## src/rtl/param_router.sv

```systemverilog
// param_router: N_PORTS input channels, each with its own FIFO, feeding one
// registered output stage through a round-robin or fixed-priority arbiter.
//   clk          rising-edge clock
//   rst          asynchronous active-low reset
//   in_data      per-channel data, channel i at [i*DATA_W +: DATA_W]
//   request      per-channel write request
//   ready        per-channel "FIFO not full" (combinational from occupancy)
//   out_data     routed word
//   out_valid    out_data/out_src hold a valid word
//   out_ready    downstream accepts the word
//   out_src      source channel of out_data
//   reject_count saturating count of requests refused for lack of space
module param_router #(
  parameter int unsigned N_PORTS    = 4,
  parameter int unsigned DATA_W     = 8,
  parameter int unsigned FIFO_DEPTH = 4,
  parameter int unsigned ARB_MODE   = 0
) (
  input  logic                        clk,
  input  logic                        rst,
  input  logic [N_PORTS*DATA_W-1:0]   in_data,
  input  logic [N_PORTS-1:0]          request,
  output logic [N_PORTS-1:0]          ready,
  output logic [DATA_W-1:0]           out_data,
  output logic                        out_valid,
  input  logic                        out_ready,
  output logic [$clog2(N_PORTS)-1:0]  out_src,
  output logic [7:0]                  reject_count
);

  localparam int unsigned SRC_W = $clog2(N_PORTS);
  localparam int unsigned PTR_W = $clog2(FIFO_DEPTH);
  localparam int unsigned CNT_W = PTR_W + 1;
  localparam int unsigned REJ_W = $clog2(N_PORTS + 1);

  logic                run;
  logic [PTR_W-1:0]    wr_ptr [N_PORTS];
  logic [PTR_W-1:0]    rd_ptr [N_PORTS];
  logic [CNT_W-1:0]    count  [N_PORTS];
  logic [DATA_W-1:0]   mem    [N_PORTS][FIFO_DEPTH];

  logic [N_PORTS-1:0]  full;
  logic [N_PORTS-1:0]  empty;
  logic [N_PORTS-1:0]  push;
  logic [N_PORTS-1:0]  pop;
  logic                load;
  logic                grant_valid;
  logic [SRC_W-1:0]    grant_idx;
  logic [SRC_W-1:0]    rr_idx;
  logic [SRC_W-1:0]    last_grant;
  logic [REJ_W-1:0]    rej_n;
  logic [8:0]          rej_sum;

  // FIFO status from registered occupancy only
  always_comb begin
    full  = '0;
    empty = '0;
    for (int i = 0; i < int'(N_PORTS); i++) begin
      full[i]  = (count[i] == CNT_W'(FIFO_DEPTH));
      empty[i] = (count[i] == '0);
    end
  end

  // run holds ready low from reset until the first edge after release
  assign ready = {N_PORTS{run}} & ~full;
  assign push  = request & ready;
  assign load  = ~out_valid | out_ready;

  // Arbiter; loops run from lowest to highest priority so the last hit wins
  always_comb begin
    grant_valid = 1'b0;
    grant_idx   = '0;
    rr_idx      = '0;
    if (ARB_MODE == 1) begin
      for (int i = int'(N_PORTS) - 1; i >= 0; i--) begin
        if (!empty[i]) begin
          grant_valid = 1'b1;
          grant_idx   = SRC_W'(i);
        end
      end
    end else begin
      for (int k = int'(N_PORTS); k >= 1; k--) begin
        rr_idx = SRC_W'((int'(last_grant) + k) % int'(N_PORTS));
        if (!empty[rr_idx]) begin
          grant_valid = 1'b1;
          grant_idx   = rr_idx;
        end
      end
    end
  end

  always_comb begin
    pop = '0;
    if (load && grant_valid) pop[grant_idx] = 1'b1;
  end

  // Number of refused requests this cycle, added with saturation
  always_comb begin
    rej_n = '0;
    for (int i = 0; i < int'(N_PORTS); i++) begin
      rej_n = rej_n + REJ_W'(request[i] & ~ready[i]);
    end
    rej_sum = {1'b0, reject_count} + 9'(rej_n);
  end

  // FIFO pointers and occupancy
  always_ff @(posedge clk or negedge rst) begin
    if (!rst) begin
      run <= 1'b0;
      for (int i = 0; i < int'(N_PORTS); i++) begin
        wr_ptr[i] <= '0;
        rd_ptr[i] <= '0;
        count[i]  <= '0;
      end
    end else begin
      run <= 1'b1;
      for (int i = 0; i < int'(N_PORTS); i++) begin
        if (push[i]) wr_ptr[i] <= wr_ptr[i] + PTR_W'(1);
        if (pop[i])  rd_ptr[i] <= rd_ptr[i] + PTR_W'(1);
        if (push[i] && !pop[i])      count[i] <= count[i] + CNT_W'(1);
        else if (!push[i] && pop[i]) count[i] <= count[i] - CNT_W'(1);
      end
    end
  end

  // FIFO storage; contents are don't-care once occupancy is cleared
  always_ff @(posedge clk) begin
    for (int i = 0; i < int'(N_PORTS); i++) begin
      if (push[i]) mem[i][wr_ptr[i]] <= in_data[i*int'(DATA_W) +: DATA_W];
    end
  end

  // Output register, round-robin history and reject counter
  always_ff @(posedge clk or negedge rst) begin
    if (!rst) begin
      out_valid    <= 1'b0;
      out_data     <= '0;
      out_src      <= '0;
      last_grant   <= SRC_W'(N_PORTS - 1);
      reject_count <= '0;
    end else begin
      if (load) begin
        if (grant_valid) begin
          out_valid  <= 1'b1;
          out_data   <= mem[grant_idx][rd_ptr[grant_idx]];
          out_src    <= grant_idx;
          last_grant <= grant_idx;
        end else begin
          out_valid  <= 1'b0;
        end
      end
      reject_count <= rej_sum[8] ? 8'hFF : rej_sum[7:0];
    end
  end

endmodule

```

## config.mk

```make
export PLATFORM = asap7
export DESIGN_NAME = param_router
export DESIGN_NICKNAME = d
export VERILOG_FILES = /design/src/rtl/param_router.sv
export SDC_FILE = /design/constraint.sdc
export NUM_CORES = 1
export LEC_CHECK = 0
export ABC_AREA = 1
export ABC_CLOCK_PERIOD_IN_PS = 446
export BUFFER_PORTS_ARGS = -buffer_cell BUFx4_ASAP7_75t_R
export CORE_MARGIN = 0.75
export CORE_UTILIZATION = 55
export CORNER = TC
export CTS_CLUSTER_DIAMETER = 20
export DETAILED_ROUTE_END_ITERATION = 8
export PLACE_DENSITY = 0.78
export SKIP_CTS_REPAIR_TIMING = 1
export SLEW_MARGIN = 20
export SYNTH_ARGS = -nofsm -noshare
export SYNTH_HDL_FRONTEND = slang
export SYNTH_SLANG_ARGS = --single-unit
```

## constraint.sdc

```tcl
# times in ps, capacitances in fF
create_clock -name clk -period 446 [get_ports clk]
set_clock_uncertainty 5 [all_clocks]
set_input_delay 22.3 -clock clk [delete_from_list [all_inputs] [get_ports clk]]
set_output_delay 22.3 -clock clk [all_outputs]
set_load 0.5 [all_outputs]
```

==> results of run 1 <==
==> cell families after synthesis <==
| group | Yosys count | share of synthesized area (%) |
|---|---|---|
| DFF | 178 | 39.6 |
| and+or+nand+nor | 319 | 19.7 |
| AOI/OAI and AO/OA | 406 | 29.0 |
| xor gates and xnor gates | 29 | 3.27 |
| other | 1 | 0.0308 |
| adders and majority gates | 4 | 0.574 |
| buffers and inverters | 201 | 7.75 |
==> layout by cell type, fill, tap and decap left out, types with 7 or more instances in the layout <==
cell type and instances:
AO21x1 208, BUFx2 139, DFFHQNx1 128, NAND2x1 72, BUFx6f 14, INVx1 125
BUFx3 47, AND2x2 25, TIEHIx1 51, AOI21x1 112, DFFASRHQNx1 50, OAI21x1 81
AND3x1 33, XOR2x2 23, BUFx4 62, BUFx10 16, NOR2x1 171, INVx2 7
==> per-stage QoR <==
| step | hold slack, ps | worst slack, ps |
|---|---|---|
| after floorplan | -9.37 | -7.06 |
| after global placement | 48.1 | 1.24 |
| after detailed placement | 47.6 | -7.77 |
| after CTS | -46.7 | -12.2 |
| after global routing | 1.73 | -8.68 |
| final | 2.11 | 6.43 |
==> how the worst min path moves through the flow <==
stage                     cells past startpoint        from                         to
after floorplan                               0         rst  last_grant[0]$_DFFE_PN1P_
after global placement                        1         rst      wr_ptr[2]$_DFFE_PN0P_
after detailed placement                      1         rst      wr_ptr[3]$_DFFE_PN0P_
after CTS                                     1         rst       count[3]$_DFFE_PN0P_
after global routing                          4  request[3]      wr_ptr[1]$_DFFE_PN0P_
final                                         5         rst       count[4]$_DFFE_PN0P_
==> area by class of cell <==
type | count | area [um2]
Clock buffer | 20 | 3.99
Inverter | 134 | 6.07
Clock inverter | 12 | 3.30
Tap cell | 118 | 3.44
Timing Repair inverter | 1 | 0.0875
Sequential cell | 178 | 56.3
Multi-Input combinational cell | 758 | 75.3
Tie cell | 51 | 2.23
Fill cell | 1327 | 81.7
Timing Repair Buffer | 264 | 23.1
==> worst min-delay path: cells and delay by family <==
family | cells | cell delay (ps)
buffers and inverters | 5 | 104
==> metal layers <==
| metal | wire length, um | vias up | GRT usage [%] |
|---|---|---|---|
| M7 | 0 | - | 0 |
| M2 | 1270 | 5727 | 31.6 |
| M3 | 1430 | 628 | 20.8 |
| M4 | 315 | 57 | 2.63 |
| M1 | - | 4148 | - |
| M5 | 40 | 0 | 2.11 |
| M6 | 0 | 0 | 0 |
==> registers in the layout, summed over array words and instances, names as in the netlist <==
signal	flops
run	1
out_data	8
mem	128
out_valid	1
out_src	2
count	12
wr_ptr	8
rd_ptr	8
last_grant	2
reject_count	8
==> qor.yml, run 1 <==
detailed_routing:
  vias: 10560
  post_drt_wl_per_cell_um: 1.99
  drt.antenna.violating_nets: 0
  drt_iter0_drc: 216
  wirelength_um: 3060
  dr.pass1.iters: 4
  drc: 0
  avgViaCountPerCell: 6.88
critical_path:
  crit_family: "compound AO/OA/AOI/OAI gates"
  crit_path_cell_trace: "XNOR2x2 -> INVx2 -> AOI21x1 -> INVx1 -> NAND2x1 -> OAI21x1 -> NAND2x1 -> NAND2x2 -> BUFx6f -> AO21x1 -> INVx2 -> FAx1 -> AOI21x1 -> AO21x1 -> XOR2x2"
  crit_fanout: 4
  worst-path-buf-inv: 4
  start_kind: "flop"
  worst_r2r_path_depth: 15
  end_kind: "flop"
  worst-r2r-setup-slack_ps: 6
  worstSetupPathType: "flop to flop"
  crit_end: "count[5]$_DFFE_PN0P_"
  required_ps: 509
  r2r-start: "last_grant[0]$_DFFE_PN1P_"
  setup.worst_path.start: "last_grant[0]$_DFFE_PN1P_"
  cp.depth: 15
  cp_slowest_cell: "DFFASRHQNx1"
  crit_arrival_ps: 503
  r2r_end: "count[5]$_DFFE_PN0P_"
  max_stage_delay_ps: 79
synthesis:
  yosysTopAreaCell: "DFFHQNx1"
  ys_seq_area_share_pct: 39.6
  async_flop_share_pct: 28.1
  yosys.area.top_type_share_pct: 26.3
  synthTopCellsByCount: "AO21x1 (208), NOR2x1 (173), INVx1 (131)"
  synth_seq_cells: 178
  yosysWarnings: 1
  synth_flop_cell: "DFFHQNx1"
  netlist_area_um2: 142
  synthMostInstantiatedCell: "AO21x1"
  synth_area_leaders: "DFFHQNx1 (26%), DFFASRHQNx1 (13%), AO21x1 (13%)"
  syn_avg_cell_area_um2: 0.125
  syn_inst: 1138
  ys_types: 28
layout:
  nNetsFinal: 1448
  postLayoutCoreUtil_pct: 68.0
  syn_to_final_growth_pct: 22.2
  n_antenna_cell: 0
  drive_gt1_share_pct: 26.5
  fin_cells: 1536
  final_area_um2: 174
floorplan:
  initial_core_util_pct: 55.6
  die_h_um: 17.6
  io_pins: 62
  die_w_um: 17.6
  dieArea_um2: 309
  core_area_um2: 255
  fp-row-count: 59
placed_design:
  routabilityCongestion: 0.606
  dp_hpwl_um: 2200
  dp_cells: 1351
  portBuffers: 61
  place_area_um2: 154
timing:
  final_hold_viol_count: 0
  final-setup-viol-count: 0
  timing.final.crit_share_pct: 98.6
  max_freq_mhz: 2270
  tightest_slew_ps: 155
  rsz0062_at_grt: "yes"
  finalCriticalPeriod_ps: 440
  finalMaxSlewViolations: 0
  maxSlewHeadroom_pct: 51.6
  setup_tns_ps: 0
global_route:
  track_usage_pct: 11.6
  grt_pass1_wl_um: 4470
  grt_pass1_vias: 8583
  grt_overflow: 0
  grt_max_degree: 51
cts:
  cts_tree: "done"
  cts.path.max_buffers: 2
  cts_buffers: 17
  clkSinkCount: 178
  cts_max_level: 4
  insertion_delay_ps: 88
  clk_pin_slew_ps: 20
  cts_root_buf: "BUFx4"
flow_run:
  maxCapViolCount: 0
run_status:
  status: "finished, final reports clean"
min_path:
  min_path_type: "primary input to asynchronous set/reset pin"
Power of run 1 is left out: the tool's default activity adds up to more than one toggle a clock period on the data nets, which glitch-free logic cannot reach.
==> run 2, diff against run 1 <==
--- a/config.mk
+++ b/config.mk
@@ -6,8 +6,9 @@
 export NUM_CORES = 1
 export LEC_CHECK = 0
 export ABC_AREA = 1
-export ABC_CLOCK_PERIOD_IN_PS = 446
+export ABC_CLOCK_PERIOD_IN_PS = 375
 export BUFFER_PORTS_ARGS = -buffer_cell BUFx4_ASAP7_75t_R
+export CORE_ASPECT_RATIO = 1.2
 export CORE_MARGIN = 0.75
 export CORE_UTILIZATION = 55
 export CORNER = TC
==> constraint.sdc (replaced) <==
# times in ps, capacitances in fF
create_clock -name clk -period 375 [get_ports clk]
set_clock_uncertainty 5 [all_clocks]
set_input_delay 18.75 -clock clk [delete_from_list [all_inputs] [get_ports clk]]
set_output_delay 18.75 -clock clk [all_outputs]
set_load 0.5 [all_outputs]
==> run 2 against run 1 <==
Against the previous run:
- the run now ends with setup timing unresolved
- sequential share of layout area shrank 1.7 points
- worst setup slack lost 61 ps
- cell count grew 6.3%
- via count grew 1.1%
- core utilization grew 3.3 points
- critical path depth is the same
==> qor.yml, run 2 (synthesized netlist as in run 1, its figures left out) <==
timing:
  finalMaxSlewViolations: 0
  tightest_slew_ps: 86.8
  rsz0062_at_grt: "yes"
  final_hold_viol_count: 0
  finalCriticalPeriod_ps: 430
  timing.final.crit_share_pct: 115
  max_freq_mhz: 2330
  setup_tns_ps: -1178
  final-setup-viol-count: 30
  worst_slack_ps: -54.8
  maxSlewHeadroom_pct: 72.9
  holdWs_ps: 5.24
floorplan:
  io_pins: 62
  die_w_um: 16.2
  dieArea_um2: 309
  initial_core_util_pct: 55.3
  core_area_um2: 257
  fp-row-count: 65
  die_h_um: 19.1
critical_path:
  required_ps: 440
  start_kind: "flop"
  crit_fanout: 4
  cp_slowest_cell: "DFFASRHQNx1"
  max_stage_delay_ps: 76
  worst-path-buf-inv: 4
  crit_path_cell_trace: "INVx3 -> BUFx6f -> OAI21x1 -> AND2x2 -> AND2x4 -> AOI21x1 -> NAND2x2 -> NAND2x2 -> BUFx6f -> AO21x1 -> INVx1 -> FAx1 -> AOI21x1 -> AO21x1 -> XOR2x2"
  crit_family: "compound AO/OA/AOI/OAI gates"
  worstSetupPathType: "flop to flop"
  crit_arrival_ps: 494
  end_kind: "flop"
layout:
  largest_reg_flops: 128
  multi_input_area_um2: 76.7
  fillers: 1231
  syn_to_final_growth_pct: 28.9
  ff_latch_area_um2: 56.3
  nNetsFinal: 1532
  final_cell_mix: "AO21x1 (208), NOR2x1 (167), BUFx2 (143)"
  drive_gt1_share_pct: 32.4
  final_common_cell: "AO21x1"
  n_antenna_cell: 0
global_route:
  grt_max_degree: 51
  track_usage_pct: 11.6
  grt_overflow: 0
  grt_pass1_vias: 9327
  grt_pass1_wl_um: 4570
cts:
  cts_max_level: 4
  cts_root_buf: "BUFx4"
  clkSinkCount: 178
  cts.path.max_buffers: 2
  cts_buffers: 17
  insertion_delay_ps: 88
  cts_tree: "done"
  clk_pin_slew_ps: 17
detailed_routing:
  drt-m2-wl_um: 1080
  post_drt_wl_per_cell_um: 1.88
  drt_iter0_drc: 262
  m4WireLength_um: 237
  drc: 0
  drt.antenna.violating_nets: 0
  wirelength_um: 3080
  dr.pass1.iters: 4
  maxUsedRoutingLayer: "M5"
  m3_length_um: 1660
  avgViaCountPerCell: 6.54
  vias: 10681
placed_design:
  dp_hpwl_um: 2260
  routabilityCongestion: 0.631
  portBuffers: 61
flow_run:
  maxCapViolCount: 0
run_status:
  status: "finished with violations"
  violations: "setup timing"
min_path:
  min_path_type: "primary input to flop"
-- run 2: cell count changes in the layout (fill, tap and decap cells not counted), moves of 4 or more --
cell / change
BUFx6f: +20
NAND2x2: +18
BUFx2: +4
NOR2x1: -4
NAND2x1: -18
BUFx3: +60
NOR2x2: +4
-- run 2: metal layers --
metal / up-vias / GRT usage [%]
M3: 539 / 24.8
M2: 5744 / 26.0
M4: 83 / 2.36
M6: 0 / 0
M1: 4315 / -
M7: - / 0
M5: 0 / 3.47
-- run 2: worst paths after layout --
path | from | endpoint | slack (ps) | depth (start not counted)
min in group asynchronous | rst | reject_count[3]$_DFF_PN0_ | 16 | 6
setup reg to reg | last_grant[0]$_DFFE_PN1P_ | count[5]$_DFFE_PN0P_ | -55 | 15
max in group asynchronous | rst | last_grant[1]$_DFFE_PN1P_ | 294 | 6
setup / recovery | last_grant[0]$_DFFE_PN1P_ | count[5]$_DFFE_PN0P_ | -55 | 15
hold / removal | request[3] | wr_ptr[0]$_DFFE_PN0P_ | 5 | 4
hold reg to reg | out_data[5]$_DFFE_PN0P_ | out_data[5]$_DFFE_PN0P_ | 66 | 2
-- run 2: final cells by class --
class                      instances  area share [%]
timing repair inverter             1          0.0477
timing repair buffer             348            17.2
sequential                       178            30.7
tap                              130            2.07
clock inverter                     9           0.851
tie                               51            1.22
multi-input combinational        758            41.9
inverter                         134            3.33
clock buffer                      23            2.74
-- run 2: worst min-delay path: stages --
cell,delay (ps)
BUFx2,13
BUFx4,23
AND2x2,26
XOR2x2,29
-- run 2: through the flow --
step / setup WS [ps] / util (%) / cell area, um2 / std cells
global route: -70.0 / 71.4 / 183 / 1632
global placement: -50.2 / 63.1 / 162 / 1431
CTS: -59.8 / 65.7 / 169 / 1463
detailed placement: -57.5 / 63.1 / 162 / 1431
finish: -54.8 / 71.4 / 183 / 1632
floorplan: -77.5 / - / 146 / 1188
Power of run 2 is left out for the same reason.
==> run 3, diff against run 2 <==
--- a/config.mk
+++ b/config.mk
@@ -8,7 +8,7 @@
 export ABC_AREA = 1
 export ABC_CLOCK_PERIOD_IN_PS = 375
 export BUFFER_PORTS_ARGS = -buffer_cell BUFx4_ASAP7_75t_R
-export CORE_ASPECT_RATIO = 1.2
+export CORE_ASPECT_RATIO = 0.5
 export CORE_MARGIN = 0.75
 export CORE_UTILIZATION = 55
 export CORNER = TC
==> run 3 against run 2 <==
Against the previous run:
- the run still ends with setup timing unresolved
- cell count decreased by 6.1%
- non-clock buffer count is 50 lower
- critical path depth down 1
- core utilization is 0.42 points higher
- routed wire length is 2.6% higher
- clock-buffer cell count down 5
- critical endpoint is now out_data[4]$_DFFE_PN0P_
- flip-flop and latch count is the same
- first-iteration DRC count decreased by 17%
- global-route usage up 0.64 points
- die area increased by 0.88%
==> qor.yml, run 3 (synthesized netlist as in run 1, its figures left out) <==
critical_path:
  crit_arrival_ps: 499
  end_kind: "flop"
  start_kind: "flop"
  worstSetupPathType: "flop to flop"
  required_ps: 440
  crit_family: "simple AND/OR/NAND/NOR gates"
  max_stage_delay_ps: 78
  crit_fanout: 37
  crit_path_cell_trace: "INVx3 -> OAI21x1 -> NAND2x1 -> NOR2x1 -> NOR2x1 -> INVx2 -> NAND2x2 -> BUFx6f -> BUFx3 -> AO21x1 -> AND3x1 -> OAI21x1 -> NAND2x1 -> AOI21x1"
  worst-path-buf-inv: 4
  cp_slowest_cell: "DFFASRHQNx1"
min_path:
  min_path_type: "primary input to flop"
cts:
  cts_tree: "done"
  clkSinkCount: 178
  clk_pin_slew_ps: 18
  cts_root_buf: "BUFx8"
  cts_max_level: 4
  insertion_delay_ps: 83
  cts_buffers: 17
  cts.path.max_buffers: 2
timing:
  worst_slack_ps: -59.0
  maxSlewHeadroom_pct: 72.0
  rsz0062_at_grt: "yes"
  timing.final.crit_share_pct: 116
  max_freq_mhz: 2300
  final_hold_viol_count: 0
  holdWs_ps: 0.160
  finalCriticalPeriod_ps: 434
  tightest_slew_ps: 89.5
  finalMaxSlewViolations: 0
  final-setup-viol-count: 29
detailed_routing:
  avgViaCountPerCell: 7.03
  drt_iter0_drc: 218
  dr.pass1.iters: 4
  m4WireLength_um: 359
  drc: 0
  drt-m2-wl_um: 1230
  wirelength_um: 3160
  drt.antenna.violating_nets: 0
  vias: 10773
  maxUsedRoutingLayer: "M5"
  post_drt_wl_per_cell_um: 2.06
  m3_length_um: 1510
floorplan:
  dieArea_um2: 312
  initial_core_util_pct: 56.6
  die_h_um: 12.9
  io_pins: 62
  fp-row-count: 41
  core_area_um2: 251
  die_w_um: 24.2
run_status:
  violations: "setup timing"
  status: "finished with violations"
global_route:
  track_usage_pct: 12.3
  grt_overflow: 0
  grt_pass1_vias: 9348
  grt_max_degree: 51
  grt_pass1_wl_um: 4820
layout:
  postLayoutCoreUtil_pct: 71.8
  largest_reg_flops: 128
  nNetsFinal: 1481
  drive_gt1_share_pct: 29.2
  final_area_um2: 180
  syn_to_final_growth_pct: 26.8
  final_cell_mix: "AO21x1 (208), NOR2x1 (169), DFFHQNx1 (128)"
  final_common_cell: "AO21x1"
  n_antenna_cell: 0
placed_design:
  portBuffers: 61
  dp_hpwl_um: 2320
  place_ws_ps: -55.8
  place_area_um2: 162
  routabilityCongestion: 0.613
flow_run:
  maxCapViolCount: 0
[run 3: cell types whose count changed in the layout (fill, tap and decap cells not counted), moves of 2 or more]
cell	delta
NOR2x1	+2
BUFx16f	+16
BUFx4f	-3
NAND2x1	+9
BUFx24	-2
CKINVDCx6p67	+4
BUFx10	-16
BUFx2	-41
CKINVDCx8	+3
INVx2	-2
BUFx3	-9
NOR2x2	-2
INVx6	-3
NAND2x2	-9
[run 3: cell type report]
type	count	area (um2)
multi-input combinational	758	76.0
fill	1180	70.9
sequential	178	56.3
timing repair buffer	298	27.7
inverter	134	6.11
clock buffer	18	5.74
clock inverter	14	3.75
tap	82	2.39
tie	51	2.23
[run 3: layer usage]
metal  vias to the layer above  GRT usage (%)
M4                          71           3.92
M3                         651           23.6
M5                           0           2.00
M7                           -              0
M1                        4213              -
M2                        5838           30.5
M6                           0              0
[run 3: metrics by stage]
| step | cells | setup TNS, ps |
|---|---|---|
| after floorplan | 1188 | -1125 |
| after global placement | 1389 | -778 |
| after detailed placement | 1389 | -995 |
| after CTS | 1421 | -1158 |
| after global routing | 1533 | -1578 |
| final | 1533 | -1127 |
[run 3: path summary, 6_finish.rpt]
path                                             end                      start  cells after the start  slack (ps)
setup / recovery             out_data[4]$_DFFE_PN0P_  last_grant[0]$_DFFE_PN1P_                     14         -59
hold reg to reg            reject_count[4]$_DFF_PN0_  reject_count[4]$_DFF_PN0_                      1          63
max in group asynchronous  last_grant[0]$_DFFE_PN1P_                        rst                      5         305
hold / removal                  mem[2][26]$_DFFE_PP_                in_data[18]                      4         0.2
min in group asynchronous       count[1]$_DFFE_PN0P_                        rst                      5           6
setup reg to reg             out_data[4]$_DFFE_PN0P_  last_grant[0]$_DFFE_PN1P_                     14         -59
[run 3: worst register-to-register path, delay by kind of cell, from the launching register on]
kind / cells / stage delay, ps
AOI/OAI and AO/OA: 4 / 68
DFF: 1 / 78
and+or+nand+nor: 6 / 137
buffers and inverters: 4 / 134
Power of run 3 is left out for the same reason.
